File: src/rtl/nn_pkg.sv
// Shared definitions for the hidden-layer training datapath.
// Used by the hidden-neuron delta stage and by hidden_weight_update.
//   NN_W        data width of weights, activations and deltas
//   NN_FRAC     fractional bits (value = raw / 2^NN_FRAC)
//   NN_NUM_HID  hidden neurons
//   NN_NUM_IN   input features per hidden neuron
//   NN_LR_SHIFT learning rate = 2^-NN_LR_SHIFT
//   weight_t    signed weight, act_t unsigned activation / delta magnitude
package nn_pkg;

    localparam int NN_W        = 10;
    localparam int NN_FRAC     = 8;
    localparam int NN_NUM_HID  = 5;
    localparam int NN_NUM_IN   = 4;
    localparam int NN_LR_SHIFT = 2;

    typedef logic signed [NN_W-1:0] weight_t;
    typedef logic        [NN_W-1:0] act_t;

    typedef enum logic {
        ST_IDLE   = 1'b0,
        ST_UPDATE = 1'b1
    } upd_state_e;

endpackage

File: src/rtl/weight_step_sat.sv
// Combinational single-weight gradient step with saturation.
//   w_i      current signed weight
//   delta_i  unsigned delta magnitude of the owning hidden neuron
//   x_i      unsigned input feature feeding this weight
//   sign_i   1 = delta is negative (weight moves up), 0 = weight moves down
//   w_new_o  updated weight, clamped to the signed W-bit range
module weight_step_sat
    import nn_pkg::*;
#(
    parameter int W        = NN_W,
    parameter int FRAC     = NN_FRAC,
    parameter int LR_SHIFT = NN_LR_SHIFT
) (
    input  logic signed [W-1:0] w_i,
    input  logic        [W-1:0] delta_i,
    input  logic        [W-1:0] x_i,
    input  logic                sign_i,
    output logic signed [W-1:0] w_new_o
);

    // Three guard bits cover w +/- step without overflow.
    localparam int SW    = W + 3;
    localparam int SHIFT = FRAC + LR_SHIFT;

    localparam logic signed [SW-1:0] SAT_MAX = SW'((2 ** (W - 1)) - 1);
    localparam logic signed [SW-1:0] SAT_MIN = ~SAT_MAX;

    logic        [2*W-1:0] prod;
    logic        [SW-2:0]  step;
    logic signed [SW-1:0]  step_s;
    logic signed [SW-1:0]  w_ext;
    logic signed [SW-1:0]  sum;

    always_comb begin
        prod   = {{W{1'b0}}, delta_i} * {{W{1'b0}}, x_i};
        // Shift truncates toward zero: fractional product bits and the
        // learning-rate scaling are dropped together.
        step   = (SW-1)'(prod >> SHIFT);
        step_s = $signed({1'b0, step});
        w_ext  = {{(SW-W){w_i[W-1]}}, w_i};
        sum    = sign_i ? (w_ext + step_s) : (w_ext - step_s);

        if (sum > SAT_MAX) begin
            w_new_o = {1'b0, {(W-1){1'b1}}};
        end else if (sum < SAT_MIN) begin
            w_new_o = {1'b1, {(W-1){1'b0}}};
        end else begin
            w_new_o = sum[W-1:0];
        end
    end

endmodule

File: src/rtl/hidden_weight_update.sv
// Input-to-hidden weight register file with a sequential gradient-descent
// update engine and a registered forward-pass read port.
//   clk, rst            clock, synchronous active-high reset
//   start               request an update pass (ignored while busy)
//   delta0, sign0       per-neuron delta magnitude and sign (1 = negative)
//   x_in                input features of the current sample
//   busy, done          pass in progress / one-cycle completion pulse
//   wr_en/hid/idx/data  weight initialisation write, honoured only when idle
//   rd_hid, rd_idx      read address
//   rd_weight           registered read data, 1-cycle latency
//
// Handshake: start is sampled only while busy=0. The sampling edge latches
// delta0/sign0/x_in and raises busy; those inputs are don't-care afterwards.
// One weight is rewritten per cycle (input index fastest). done pulses for
// one cycle as busy falls, and start may be reasserted in that same cycle.
module hidden_weight_update
    import nn_pkg::*;
#(
    parameter int NUM_IN   = NN_NUM_IN,
    parameter int NUM_HID  = NN_NUM_HID,
    parameter int W        = NN_W,
    parameter int FRAC     = NN_FRAC,
    parameter int LR_SHIFT = NN_LR_SHIFT,
    localparam int HW      = (NUM_HID > 1) ? $clog2(NUM_HID) : 1,
    localparam int IW      = (NUM_IN  > 1) ? $clog2(NUM_IN)  : 1
) (
    input  logic                            clk,
    input  logic                            rst,
    input  logic                            start,
    input  logic [NUM_HID-1:0][W-1:0]       delta0,
    input  logic [0:NUM_HID-1]              sign0,
    input  logic [NUM_IN-1:0][W-1:0]        x_in,
    output logic                            busy,
    output logic                            done,
    input  logic                            wr_en,
    input  logic [HW-1:0]                   wr_hid,
    input  logic [IW-1:0]                   wr_idx,
    input  logic signed [W-1:0]             wr_data,
    input  logic [HW-1:0]                   rd_hid,
    input  logic [IW-1:0]                   rd_idx,
    output logic signed [W-1:0]             rd_weight
);

    localparam logic [HW-1:0] J_LAST  = HW'(NUM_HID - 1);
    localparam logic [IW-1:0] I_LAST  = IW'(NUM_IN - 1);
    localparam logic [HW:0]   HID_LIM = (HW+1)'(NUM_HID);
    localparam logic [IW:0]   IDX_LIM = (IW+1)'(NUM_IN);

    upd_state_e state_q, state_d;
    logic [HW-1:0] j_q, j_d;
    logic [IW-1:0] i_q, i_d;
    logic          done_q, done_d;

    logic [NUM_HID-1:0][W-1:0] delta_q;
    logic [0:NUM_HID-1]        sign_q;
    logic [NUM_IN-1:0][W-1:0]  x_q;

    logic signed [W-1:0] wmem_q [NUM_HID][NUM_IN];
    logic signed [W-1:0] rd_q;

    logic                latch_en;
    logic                upd_en;
    logic                mem_we;
    logic [HW-1:0]       mem_hid;
    logic [IW-1:0]       mem_idx;
    logic signed [W-1:0] mem_wdata;

    logic signed [W-1:0] cur_w;
    logic signed [W-1:0] new_w;
    logic                wr_in_range;
    logic                rd_in_range;

    assign wr_in_range = ({1'b0, wr_hid} < HID_LIM) && ({1'b0, wr_idx} < IDX_LIM);
    assign rd_in_range = ({1'b0, rd_hid} < HID_LIM) && ({1'b0, rd_idx} < IDX_LIM);

    assign cur_w = wmem_q[j_q][i_q];

    weight_step_sat #(
        .W        (W),
        .FRAC     (FRAC),
        .LR_SHIFT (LR_SHIFT)
    ) u_step (
        .w_i     (cur_w),
        .delta_i (delta_q[j_q]),
        .x_i     (x_q[i_q]),
        .sign_i  (sign_q[j_q]),
        .w_new_o (new_w)
    );

    // Next-state, counters and register-file write-port selection.
    always_comb begin
        state_d   = state_q;
        j_d       = j_q;
        i_d       = i_q;
        done_d    = 1'b0;
        latch_en  = 1'b0;
        upd_en    = 1'b0;
        mem_we    = 1'b0;
        mem_hid   = wr_hid;
        mem_idx   = wr_idx;
        mem_wdata = wr_data;

        case (state_q)
            ST_IDLE: begin
                if (start) begin
                    state_d  = ST_UPDATE;
                    j_d      = '0;
                    i_d      = '0;
                    latch_en = 1'b1;
                end
            end
            ST_UPDATE: begin
                upd_en = 1'b1;
                if (i_q == I_LAST) begin
                    i_d = '0;
                    if (j_q == J_LAST) begin
                        j_d     = '0;
                        state_d = ST_IDLE;
                        done_d  = 1'b1;
                    end else begin
                        j_d = j_q + 1'b1;
                    end
                end else begin
                    i_d = i_q + 1'b1;
                end
            end
            default: begin
                state_d = ST_IDLE;
            end
        endcase

        // The update engine owns the write port while busy; an idle host
        // write lands on the same edge that may sample start, so the pass
        // starting there already sees the new value.
        if (upd_en) begin
            mem_we    = 1'b1;
            mem_hid   = j_q;
            mem_idx   = i_q;
            mem_wdata = new_w;
        end else if (state_q == ST_IDLE && wr_en && wr_in_range) begin
            mem_we = 1'b1;
        end
    end

    always_ff @(posedge clk) begin
        if (rst) begin
            state_q <= ST_IDLE;
            j_q     <= '0;
            i_q     <= '0;
            done_q  <= 1'b0;
        end else begin
            state_q <= state_d;
            j_q     <= j_d;
            i_q     <= i_d;
            done_q  <= done_d;
        end
    end

    always_ff @(posedge clk) begin
        if (rst) begin
            delta_q <= '0;
            sign_q  <= '0;
            x_q     <= '0;
        end else if (latch_en) begin
            delta_q <= delta0;
            sign_q  <= sign0;
            x_q     <= x_in;
        end
    end

    always_ff @(posedge clk) begin
        if (rst) begin
            for (int h = 0; h < NUM_HID; h++) begin
                for (int k = 0; k < NUM_IN; k++) begin
                    wmem_q[h][k] <= '0;
                end
            end
        end else if (mem_we) begin
            wmem_q[mem_hid][mem_idx] <= mem_wdata;
        end
    end

    // Read port sees the array before this edge's write.
    always_ff @(posedge clk) begin
        if (rst) begin
            rd_q <= '0;
        end else if (rd_in_range) begin
            rd_q <= wmem_q[rd_hid][rd_idx];
        end else begin
            rd_q <= '0;
        end
    end

    assign busy      = (state_q == ST_UPDATE);
    assign done      = done_q;
    assign rd_weight = rd_q;

endmodule

File: config.mk
export PLATFORM = ihp-sg13g2
export DESIGN_NAME = hidden_weight_update
export DESIGN_NICKNAME = d
export VERILOG_FILES = /design/src/rtl/nn_pkg.sv /design/src/rtl/weight_step_sat.sv /design/src/rtl/hidden_weight_update.sv
export SDC_FILE = /design/constraint.sdc
export NUM_CORES = 1
export LEC_CHECK = 0
export ABC_AREA = 1
export BUFFER_PORTS_ARGS = -buffer_cell sg13g2_buf_4
export CORE_ASPECT_RATIO = 0.75
export CORE_UTILIZATION = 23
export CTS_CLUSTER_DIAMETER = 30
export DETAILED_ROUTE_END_ITERATION = 7
export HOLD_SLACK_MARGIN = 0.1
export PLACE_DENSITY_LB_ADDON = 0.2
export SYNTH_ARGS = -nofsm -noshare
export SYNTH_HDL_FRONTEND = slang
export SYNTH_SLANG_ARGS = --single-unit
File: constraint.sdc
create_clock -name clk -period 5.5 [get_ports clk]
set_input_delay 0.275 -clock clk [delete_from_list [all_inputs] [get_ports clk]]
set_output_delay 0.275 -clock clk [all_outputs]
set_load 0.005 [all_outputs]
==> results by group, run 1 <==
Routing
  – ANT nets after route: 0
  – Vias per cell: 5.66
  – Vias post-DR: between 30000 and 40000
  – DRC viols: 0
  – Initial DRC count: around 1500
  – Metal2 WL: about 73 mm
  – WL final: approximately 170 mm
  – WL/cell: 31.6 um
  – Routed length on Metal3: roughly 96 mm
  – Metal4 WL post-DR: roughly 3.3 mm
  – First-pass iteration count of the detailed router: 4

Worst setup path
  – Critical Path Max Stage Delay: ~0.25 ns
  – Reg-to-Reg End: wmem_q[4][7]$_DFFE_PP_
  – Top cell by count, worst path: nand2_2
  – Crit Path Class: register to register
  – Worst reg2reg path startpoint: j_q[0]$_SDFFE_PP0P_
  – Top Family by Delay on Critical Path: simple AND/OR/NAND/NOR gates
  – Worst path arrival time: between 5 and 6 ns
  – Critical Path Sink Type: register
  – CP bufs+invs: 19
  – Worst Setup Start Kind: register
  – R2r worst-path depth: 60
  – CP max stage cell: dfrbpq_2
  – CP max FO: 8
  – R2R setup slack: approximately 0.45 ns
  – Critical path required time: slightly below 6 ns

Global routing
  – Largest net degree at the start of global routing: 17
  – First-pass GRT wire length: between 200 and 250 mm
  – GRT Total Usage: 0.0796
  – Initial antenna violation count: 0
  – Vias in the first global route: about 32000
  – GRT overflow: 0

Timing
  – Worst-margin pin slew: 0.692 ns
  – Setup violations, final: 0
  – Fin Setup TNS: 0 ns
  – Hold Vio Cnt, Final: 0
  – Worst slew margin: 0.724
  – Max Fclk: 198 MHz
  – Crit path time final: 5.05 ns
  – Max-fanout violation count: 1
  – Fin worst setup slack: between 0.4 and 0.5 ns
  – Max-slew violation count: 0
  – Final worst-path cycle share: 0.919
  – Unrepaired setup endpoints after global routing: true
  – Clock Skew: 0.0190 ns

Clock tree
  – CTS sink count: 435
  – Total CTS buffers: approximately 200
  – CTS tree: built
  – Longest Clk Path Bufs: 4
  – Clk Latency, worst-skew pair: ~0.43 ns
  – Clock tree root buffer cell: buf_16
  – Clock transition at path regs: 0.02 ns
  – H-tree depth: 5

Status
  – Failing checks: max-fanout violations
  – Outcome: complete, but fails checks

Placed design
  – Final weighted congestion in routability-driven placement: 0.468
  – Place WS: just over 0.04 ns
  – DP Area: between 50000 and 60000 um2
  – Hpwl dp: 138 mm
  – I/O Buffers: 130

Logic synthesis
  – Cell Area, Synth: 55200 um2
  – Synthesized instance count: ~4300
  – Synth Warn #: 1
  – Mean Syn Cell Area: around 13 um2
  – Register area share after synthesis: 0.386
  – Synth unique cells: 37
  – Yosys reg bits: ~440

Run
  – Max cap viols: 0

Power and ir drop
  – VDD IR-drop max: around 0.015 V
  – Switching share of total power: 0.222
  – Combinational share of power: 0.129
  – Reg power frac: 0.335
  – Switching Power: between 3 and 4 mW
  – Pwr dens: around 200 nW/um2
  – Leak pwr: between 10000 and 15000 nW
  – Internal: 11.0 mW
  – Clock share of power: 0.536

Finish
  – Final Util: 0.306
  – Final instance area: ~73000 um2
  – Register area: 21300 um2
  – Multi-input logic area: 27200 um2
  – Nets@finish: 5454
  – Synth-to-layout area growth: 31.5%
  – # diodes: 0
  – Filler Cell Count: 16200
  – Layout cell share with drive strength beyond 1: 0.120

Hold path
  – Worst Hold Launch: wr_data[0]
  – Hold Path Stages: 5
  – Hold Path Class: input port to register
  – Min-Delay Endpoint: wmem_q[2][10]$_SDFFCE_PN0P_

Die
  – Die footprint: approximately 280000 um2
  – # IOs: ~130
  – Die W: about 600 um
  – Num tapcells: 0
  – FP Rows: 111
  – Initial core utilization: 0.233
  – Height of the chip: roughly 460 um
  – Area of the core: 237000 um2
## metrics by stage
| stage | power (mW) | instances | hold slack (ns) |
|---|---|---|---|
| after floorplan | 6.14 | 4707 | 0.266 |
| after global placement | 6.41 | 4951 | 0.279 |
| after detailed placement | 6.40 | 4951 | 0.279 |
| after CTS | 14.1 | 5353 | 0.167 |
| after global routing | 14.6 | 5435 | 0.164 |
| final | 14.2 | 5435 | 0.228 |
## layout by cell type, fill, tap and decap left out, drive strengths merged
cell type    instances
nand2             1006
nand4               38
nand2b              38
or2                  4
tiehi              435
nor2               197
and2                12
a221oi               3
a21o                39
a22oi               20
nor2b               36
o21ai              458
mux2                 5
xor2                53
and4                 1
dfrbpq             435
inv                532
nand3b              31
nand3              547
nor3                 8
a21oi              477
buf                885
xnor2               79
dlygate4sd3         96
## worst max path at each step
stage | to | slack [ns] | from | depth (start not counted)
floorplan | wmem_q[0][0]$_SDFFCE_PN0P_ | 1.37 | j_q[0]$_SDFFE_PP0P_ | 46
global placement | wmem_q[7][9]$_DFFE_PP_ | 0.003 | i_q[1]$_SDFFE_PP0P_ | 47
detailed placement | wmem_q[7][9]$_DFFE_PP_ | 0.04 | j_q[0]$_SDFFE_PP0P_ | 47
CTS | wmem_q[7][9]$_DFFE_PP_ | 0.006 | j_q[0]$_SDFFE_PP0P_ | 47
global route | wmem_q[3][37]$_SDFFCE_PN0P_ | -0.11 | i_q[0]$_SDFFE_PP0P_ | 50
finish | wmem_q[4][7]$_DFFE_PP_ | 0.45 | j_q[0]$_SDFFE_PP0P_ | 60
## flip-flops by register name, summed over array words and instances (netlist names), named ones only
register / count
x_q: 40
sign_q: 5
done: 1
j_q: 3
rd_weight: 10
wmem_q: 320
delta_q: 50
i_q: 2
busy: 1
## Yosys cell counts, drive strengths merged
| cell type | n | area, um2 |
|---|---|---|
| tiehi | 1 | 7.26 |
| buf | 339 | 4260 |
| or2 | 4 | 36.3 |
| nor2 | 197 | 1470 |
| nand3b | 31 | 394 |
| a22oi | 20 | 217 |
| mux2 | 5 | 90.7 |
| xor2 | 53 | 769 |
| a21oi | 477 | 4350 |
| nor3 | 8 | 79.8 |
| nand3 | 547 | 4960 |
| o21ai | 458 | 4150 |
| nand4 | 38 | 414 |
| dfrbpq | 435 | 21300 |
| nand2 | 1006 | 7620 |
| a21o | 39 | 495 |
| nand2b | 38 | 356 |
| xnor2 | 79 | 1150 |
| and4 | 1 | 14.5 |
| nor2b | 36 | 334 |
| a221oi | 3 | 43.5 |
| and2 | 12 | 111 |
| inv | 446 | 2510 |
## cells by family after synthesis
group                  count (synthesis)  share of synthesized area
flip-flops                           435                      0.386
AO/OA/AOI/OAI                        997                      0.168
XOR/XNOR                             132                     0.0347
buffers and inverters                785                      0.123
AND/OR/NAND/NOR                     1918                      0.286
other                                  1                   0.000132
multiplexers                           5                    0.00164
## final cells by class
cell class	count	share of cell area
multi-input combinational	3052	0.375
sequential	435	0.294
clock buffer	219	0.134
timing repair buffer	762	0.111
tie	435	0.0435
inverter	446	0.0349
clock inverter	86	0.00733
## routing by layer
layer	GRT usage	share of wire
Metal5	0	0.00012
Metal3	0.163	0.56
Metal2	0.151	0.43
Metal4	0.00124	0.019
## power groups by stage
stage	Clock, mW	Combinational, mW	Sequential (mW)
final	7.60	1.82	4.74
after floorplan	0	1.42	4.72
after CTS	7.61	1.69	4.74
after global routing	7.83	2.01	4.76
after detailed placement	0	1.64	4.77
after global placement	0	1.64	4.77
## worst min-delay path: stages
cell,delay (ns)
buf_4,0.06
inv_1,0.05
a21oi_1,0.13
nand3_1,0.06
nand2_1,0.04
## repair_timing
item                                    CTS  global route
hold buffers                             96             0
cloned                                    0             0
endpoints found under the setup margin    2           320
endpoints found under the hold margin    98             0
pin swaps                                 0            73
setup buffers                             1            85
gates resized for setup                   0           117
(Power assumes the default switching activity.)
==> run 2, diff against run 1 <==
ABC_AREA = not set   (was 1)
CTS_BUF_LIST = sg13g2_buf_16   (was not set)
==> results by group, run 2 <==
Finish
  – Synth-to-layout area growth: 33.4% (was 31.5%)
  – Commonest non-fill, non-tap cells in the layout: buf_1, tiehi, dfrbpq_1 (was nand2_1, nand3_1, inv_1)
  – Commonest non-fill, non-tap cell in the layout: buf_1 (was nand2_1)
  – Layout cell share with drive strength beyond 1: 0.147 (was 0.120)
  – Multi-input logic area: 31400 um2 (was 27200 um2)
  – # diodes: 0 (unchanged)
  – Register area: 21300 um2 (about the same)
  – Filler Cell Count: 16200 (about the same)
  – Nets@finish: 4693 (was 5454)
  – Largest regs: wmem_q x320, delta_q x50, x_q x40 (unchanged)
  – Largest register FFs: 320 (unchanged)
  – Register with the most flip-flops: wmem_q (unchanged)
  – Final Util: 0.310 (was 0.306)

Worst setup path
  – CP max stage cell: dfrbpq_2 (unchanged)
  – Worst path arrival time: 5.47 ns (was 5.35 ns)
  – CP max FO: 8 (unchanged)
  – CP bufs+invs: 14 (was 19)
  – Critical Path Sink Type: register (unchanged)
  – Top Family by Delay on Critical Path: compound AO/OA/AOI/OAI gates (was simple AND/OR/NAND/NOR gates)
  – R2R setup slack: 0.30 ns (was 0.45 ns)
  – Top cell by count, worst path: o21ai_1 (was nand2_2)
  – Worst Setup SP: j_q[0]$_SDFFE_PP0P_ (unchanged)
  – Critical path required time: 5.77 ns (was 5.80 ns)
  – Critical Path Max Stage Delay: 0.24 ns (was 0.25 ns)
  – Crit Path Class: register to register (unchanged)
  – Reg-to-Reg End: wmem_q[4][3]$_DFFE_PP_ (was wmem_q[4][7]$_DFFE_PP_)
  – R2r worst-path depth: 41 (was 60)
  – Worst reg2reg path startpoint: j_q[0]$_SDFFE_PP0P_ (unchanged)
  – Worst Setup Start Kind: register (unchanged)

Routing
  – Vias per cell: 6.00 (was 5.66)
  – Initial DRC count: 1188 (was 1478)
  – DRC viols: 0 (unchanged)
  – Metal4 WL post-DR: 2.19 mm (was 3.28 mm)
  – Metal2 WL: 73.3 mm (was 73.1 mm)
  – Vias post-DR: 28100 (was 30700)
  – First-pass iteration count of the detailed router: 5 (was 4)
  – WL/cell: 35.1 um (was 31.6 um)
  – ANT nets after route: 0 (unchanged)
  – Routed length on Metal3: 88.9 mm (was 95.5 mm)
  – WL final: 164 mm (was 172 mm)

Timing
  – Crit path time final: 5.20 ns (was 5.05 ns)
  – Unrepaired setup endpoints after global routing: true (unchanged)
  – Worst-margin pin slew: 0.636 ns (was 0.692 ns)
  – Clock Skew: 0.0416 ns (was 0.0190 ns)
  – Fin worst setup slack: 0.296 ns (was 0.448 ns)
  – Max-slew violation count: 0 (unchanged)
  – Fin Setup TNS: 0 ns (unchanged)
  – Hold Vio Cnt, Final: 0 (unchanged)
  – Max-fanout violation count: 1 (unchanged)
  – Worst slew margin: 0.746 (was 0.724)
  – Setup violations, final: 0 (unchanged)
  – Min Hold Slack: 0.281 ns (was 0.228 ns)
  – Final worst-path cycle share: 0.946 (was 0.919)
  – Max Fclk: 192 MHz (was 198 MHz)

Die
  – Area of the core: 246000 um2 (was 237000 um2)
  – Die W: 611 um (was 600 um)
  – Height of the chip: 467 um (was 459 um)
  – Die footprint: 285000 um2 (was 276000 um2)
  – FP Rows: 113 (was 111)
  – Num tapcells: 0 (unchanged)
  – Initial core utilization: 0.233 (about the same)
  – # IOs: 131 (unchanged)

Logic synthesis
  – Area contributors post-synth: dfrbpq_1, mux4_1, mux2_1, o21ai_1, nand2_1 (was dfrbpq_1, nand2_1, nand3_1, a21oi_1, o21ai_1)
  – Yosys reg bits: 435 (unchanged)
  – Top-count cell post-synth: dfrbpq_1 (was nand2_1)
  – Predominant post-synthesis flop cell: dfrbpq_1 (unchanged)
  – Cell taking the most area after synthesis: dfrbpq_1 (unchanged)
  – Share of the synthesized area in the top cell type: 0.373 (was 0.386)
  – Synth Warn #: 1 (unchanged)
  – Leading cell types by count after synthesis: dfrbpq_1, nand2_1, o21ai_1 (was nand2_1, nand3_1, a21oi_1)
  – Synthesized instance count: 3461 (was 4273)
  – Register area share after synthesis: 0.373 (was 0.386)
  – Mean Syn Cell Area: 16.5 um2 (was 12.9 um2)
  – Synth unique cells: 42 (was 37)
  – Cell Area, Synth: 57200 um2 (was 55200 um2)

Power and ir drop
  – Pwr dens: 183 nW/um2 (was 195 nW/um2)
  – Leak pwr: 11100 nW (was 10700 nW)
  – VDD IR-drop max: 0.00636 V (was 0.0153 V)

Run
  – Max cap viols: 0 (unchanged)

Global routing
  – Largest net degree at the start of global routing: 17 (unchanged)
  – GRT Total Usage: 0.0730 (was 0.0796)
  – First-pass GRT wire length: 235 mm (was 246 mm)
  – Vias in the first global route: 29500 (was 31800)
  – GRT overflow: 0 (unchanged)
  – Initial antenna violation count: 1 (was 0)

Status
  – Outcome: complete, but fails checks (unchanged)
  – Failing checks: max-fanout violations (unchanged)

Clock tree
  – Clock tree root buffer cell: buf_16 (unchanged)
  – CTS tree: built (unchanged)
  – Clock transition at path regs: 0.02 ns (about the same)
  – CTS sink count: 435 (unchanged)
  – Clk Latency, worst-skew pair: 0.44 ns (was 0.43 ns)
  – Longest Clk Path Bufs: 4 (unchanged)
  – Total CTS buffers: 190 (was 203)
  – H-tree depth: 5 (unchanged)

Placed design
  – Hpwl dp: 130 mm (was 138 mm)
  – I/O Buffers: 130 (unchanged)
  – Final weighted congestion in routability-driven placement: 0.486 (was 0.468)
  – Place WS: -0.136 ns (was 0.0403 ns)

Hold path
  – Hold Path Stages: 5 (unchanged)
  – Worst Hold Launch: wr_data[2] (was wr_data[0])
  – Hold Path Class: input port to register (unchanged)
  – Min-Delay Endpoint: wmem_q[3][22]$_SDFFCE_PN0P_ (was wmem_q[2][10]$_SDFFCE_PN0P_)
-- run 2: cell types whose count changed after synthesis, sizes merged, moves of 81 or more --
cell	change
nand2	-608
nand3	-469
inv	-350
mux2	+247
a21oi	-163
mux4	+152
nand3b	+123
o21ai	-109
buf	+91
nor2	-81
-- run 2: layout make-up --
cell class,instances,area share
Timing Repair Buffer,917,0.132
Tie cell,435,0.0414
Inverter,96,0.00689
Clock buffer,203,0.121
Sequential cell,435,0.279
Clock inverter,95,0.00882
Multi-Input combinational cell,2499,0.411
-- run 2: worst min-delay path, cell delays in order --
cell,delay (ns)
buf_4,0.06
or2_1,0.10
nand3_1,0.05
buf_4,0.12
o21ai_1,0.07
-- run 2: routing by layer --
| layer | GRT usage | share of wire | vias up |
|---|---|---|---|
| Metal1 | - | - | 14700 |
| Metal2 | 0.145 | 0.45 | 13000 |
| Metal3 | 0.146 | 0.54 | 340 |
| Metal4 | 0.000273 | 0.013 | 4 |
| Metal5 | 0 | 0.00015 | - |
-- run 2: cell families after synthesis --
kind of cell    share of synthesized area
simple gates                        0.177
mux                                 0.181
flops                               0.373
buf+inv                            0.0838
other cells                      0.000127
xor+xnor                           0.0368
compound gates                      0.148
-- run 2: through the flow --
step / std cells / total power, mW / cell area [um2]
global route: 4680 / 14.4 / 76300
finish: 4680 / 14.0 / 76300
detailed placement: 4099 / 6.56 / 62400
CTS: 4520 / 13.9 / 74200
floorplan: 3895 / 6.03 / 60300
global placement: 4099 / 6.56 / 62400
-- run 2: what timing repair did --
action                     4_1_cts  5_1_grt
hold buffers                   107        0
resized for setup                5      135
pin swaps                       10      143
hold endpoints to repair       107        0
setup endpoints to repair      252      320
setup buffers                   16      162
-- run 2: power breakdown --
part / internal (mW) / switching, mW / total [mW]
registers: 4.85 / 0.218 / 5.07
logic: 0.821 / 0.781 / 1.60
clock network: 5.43 / 1.85 / 7.29
total: 11.1 / 2.85 / 14.0
-- run 2: worst max path at each step --
stage	to	depth (start not counted)	slack, ns
after floorplan	wmem_q[1][37]$_SDFFCE_PN0P_	40	0.92
after global placement	wmem_q[2][30]$_SDFFCE_PN0P_	32	-0.14
after detailed placement	wmem_q[0][30]$_SDFFCE_PN0P_	32	-0.14
after CTS	wmem_q[2][13]$_SDFFCE_PN0P_	36	0.002
after global routing	wmem_q[2][3]$_SDFFCE_PN0P_	41	-0.11
final	wmem_q[4][3]$_DFFE_PP_	41	0.30
==> run 3, diff against run 2 <==
CTS_CLUSTER_SIZE = 8   (was not set)
RECOVER_POWER = 50   (was not set)
clock period = 4.2 ns   (was 5.5 ns; I/O delays follow)
==> results by group, run 3 (same netlist as run 2, synthesis figures left out) <==
Routing
  – Top routing layer in use: Metal5 (unchanged)
  – Metal2 WL: 78.1 mm (was 73.3 mm)
  – ANT nets after route: 0 (unchanged)
  – Routed length on Metal3: 87.6 mm (was 88.9 mm)
  – First-pass iteration count of the detailed router: 5 (unchanged)
  – Initial DRC count: 1313 (was 1188)
  – Vias post-DR: 29800 (was 28100)
  – Metal4 WL post-DR: 2.69 mm (was 2.19 mm)
  – WL final: 168 mm (was 164 mm)
  – DRC viols: 0 (unchanged)
  – Vias per cell: 5.70 (was 6.00)
  – WL/cell: 32.2 um (was 35.1 um)

Global routing
  – First-pass GRT wire length: 245 mm (was 235 mm)
  – Largest net degree at the start of global routing: 17 (unchanged)
  – GRT overflow: 0 (unchanged)
  – GRT Total Usage: 0.0754 (was 0.0730)
  – Vias in the first global route: 31800 (was 29500)
  – Initial antenna violation count: 1 (unchanged)

Power and ir drop
  – Clock share of power: 0.518 (was 0.522)
  – VDD IR-drop max: 0.00355 V (was 0.00636 V)
  – Combinational share of power: 0.130 (was 0.115)
  – Internal: 15.0 mW (was 11.1 mW)
  – Switching share of total power: 0.203 (was 0.204)
  – Switching Power: 3.81 mW (was 2.85 mW)
  – Pwr dens: 229 nW/um2 (was 183 nW/um2)
  – Reg power frac: 0.352 (was 0.363)
  – Leak pwr: 10800 nW (was 11100 nW)

Timing
  – Max Fclk: 193 MHz (was 192 MHz)
  – Clock Skew: 0.0362 ns (was 0.0416 ns)
  – Hold Vio Cnt, Final: 0 (unchanged)
  – Setup violations, final: 320 (was 0)
  – Worst-margin pin slew: 0.643 ns (was 0.636 ns)
  – Final worst-path cycle share: 1.24 (was 0.946)
  – Unrepaired setup endpoints after global routing: true (unchanged)
  – Worst slew margin: 0.744 (was 0.746)
  – Max-slew violation count: 0 (unchanged)
  – Fin worst setup slack: -0.993 ns (was 0.296 ns)
  – Crit path time final: 5.19 ns (was 5.20 ns)
  – Min Hold Slack: 0.214 ns (was 0.281 ns)
  – Max-fanout violation count: 1 (unchanged)

Worst setup path
  – R2r worst-path depth: 42 (was 41)
  – Critical Path Max Stage Delay: 0.23 ns (was 0.24 ns)
  – Critical Path Sink Type: register (unchanged)
  – Crit Path Class: register to register (unchanged)
  – Top cell by count, worst path: buf_8 (was o21ai_1)
  – Worst path arrival time: 5.49 ns (was 5.47 ns)
  – CP max FO: 8 (unchanged)
  – CP max stage cell: dfrbpq_2 (unchanged)
  – Worst Setup Start Kind: register (unchanged)
  – Critical path required time: 4.49 ns (was 5.77 ns)

Finish
  – Register with the most flip-flops: wmem_q (unchanged)
  – Largest register FFs: 320 (unchanged)
  – Final non-filler cell total: 5232 (was 4680)
  – Nets@finish: 5248 (was 4693)
  – Layout cell share with drive strength beyond 1: 0.149 (was 0.147)
  – Commonest non-fill, non-tap cell in the layout: buf_1 (unchanged)
  – Commonest non-fill, non-tap cells in the layout: buf_1, tiehi, dfrbpq_1 (unchanged)
  – # diodes: 0 (unchanged)
  – Synth-to-layout area growth: 43.4% (was 33.4%)
  – Largest regs: wmem_q x320, delta_q x50, x_q x40 (unchanged)

Die
  – Area of the core: 246000 um2 (unchanged)
  – FP Rows: 113 (unchanged)
  – Die footprint: 285000 um2 (unchanged)
  – Initial core utilization: 0.233 (unchanged)
  – Num tapcells: 0 (unchanged)
  – Die W: 611 um (unchanged)
  – Height of the chip: 467 um (unchanged)
  – # IOs: 131 (unchanged)

Clock tree
  – Clock transition at path regs: 0.02 ns (about the same)
  – Clock tree root buffer cell: buf_16 (unchanged)
  – CTS tree: built (unchanged)
  – Longest Clk Path Bufs: 4 (unchanged)
  – Total CTS buffers: 197 (was 190)
  – Clk Latency, worst-skew pair: 0.44 ns (about the same)
  – H-tree depth: 5 (unchanged)
  – CTS sink count: 435 (unchanged)

Placed design
  – I/O Buffers: 130 (unchanged)
  – Hpwl dp: 132 mm (was 130 mm)
  – Final weighted congestion in routability-driven placement: 0.487 (was 0.486)
  – DP Cell Count: 4642 (was 4099)

Run
  – Max cap viols: 0 (unchanged)

Hold path
  – Hold Path Stages: 5 (unchanged)
  – Hold Path Class: input port to register (unchanged)

Status
  – Outcome: complete, but fails checks (unchanged)
  – Failing checks: max-fanout violations, negative setup slack (was max-fanout violations)
[run 3: changes by cell type in the layout (fill, tap and decap cells not counted), sizes merged]
cell | previous run | this run
buf | 1013 | 1514
dlygate4sd3 | 107 | 150
dlygate4sd2 | 0 | 10
inv | 191 | 189
[run 3: layer usage]
metal,vias up,GRT usage
Metal4,4,0.00122
Metal5,-,0
Metal2,13700,0.155
Metal1,15800,-
Metal3,348,0.145
[run 3: layout make-up]
class                           instances  area [um2]
Sequential cell                       435       21300
Timing Repair Buffer                 1465       15500
Fill cell                           16000      164000
Multi-Input combinational cell       2499       31400
Clock buffer                          209        9480
Inverter                               96         526
Tie cell                              435        3160
Clock inverter                         93         621
[run 3: power groups by stage]
| stage | combinational, mW | clock, mW | sequential, mW |
|---|---|---|---|
| 3_5_place_dp | 2.06 | 0 | 6.66 |
| 5_1_grt | 2.66 | 10.1 | 6.68 |
| 4_1_cts | 2.23 | 9.79 | 6.62 |
| 3_3_place_gp | 2.06 | 0 | 6.66 |
| 2_1_floorplan | 1.38 | 0 | 6.55 |
| 6_report | 2.44 | 9.74 | 6.62 |
[run 3: path summary, 6_finish.rpt]
check	slack (ns)	start	to
hold / removal	0.21	wr_data[1]	wmem_q[0][21]$_SDFFCE_PN0P_
setup / recovery	-0.99	j_q[0]$_SDFFE_PP0P_	wmem_q[3][8]$_SDFFCE_PN0P_
setup reg to reg	-0.99	j_q[0]$_SDFFE_PP0P_	wmem_q[3][8]$_SDFFCE_PN0P_
hold reg to reg	0.29	sign_q[3]$_SDFFE_PP0P_	sign_q[3]$_SDFFE_PP0P_
[run 3: timing repair]
item | in CTS | in global routing
hold buffers | 150 | 0
hold endpoints to repair | 138 | 0
gates resized for setup | 68 | 109
pin swaps | 99 | 131
endpoints found under the setup margin | 320 | 320
setup buffers | 75 | 76
[run 3: metrics by stage]
stage / setup slack [ns] / total power, mW / area (um2) / TNS (ns) / utilization
3_5_place_dp: -1.13 / 8.72 / 67200 / -319.26 / 0.273
2_1_floorplan: -0.335 / 7.93 / 60600 / -69.59 / -
6_report: -0.993 / 18.8 / 82000 / -287.80 / 0.334
5_1_grt: -1.46 / 19.4 / 82000 / -430.06 / 0.334
3_3_place_gp: -1.17 / 8.72 / 67200 / -319.18 / 0.273
4_1_cts: -1.07 / 18.7 / 80700 / -295.22 / 0.328
[run 3: worst max-delay path, delay by kind of cell (launching register included)]
family                 cells  cell delay, ns
AOI/OAI and AO/OA         12            1.52
DFF                        1            0.23
muxes                      3            0.37
buffers and inverters     16            1.59
and+or+nand+nor           11            1.33
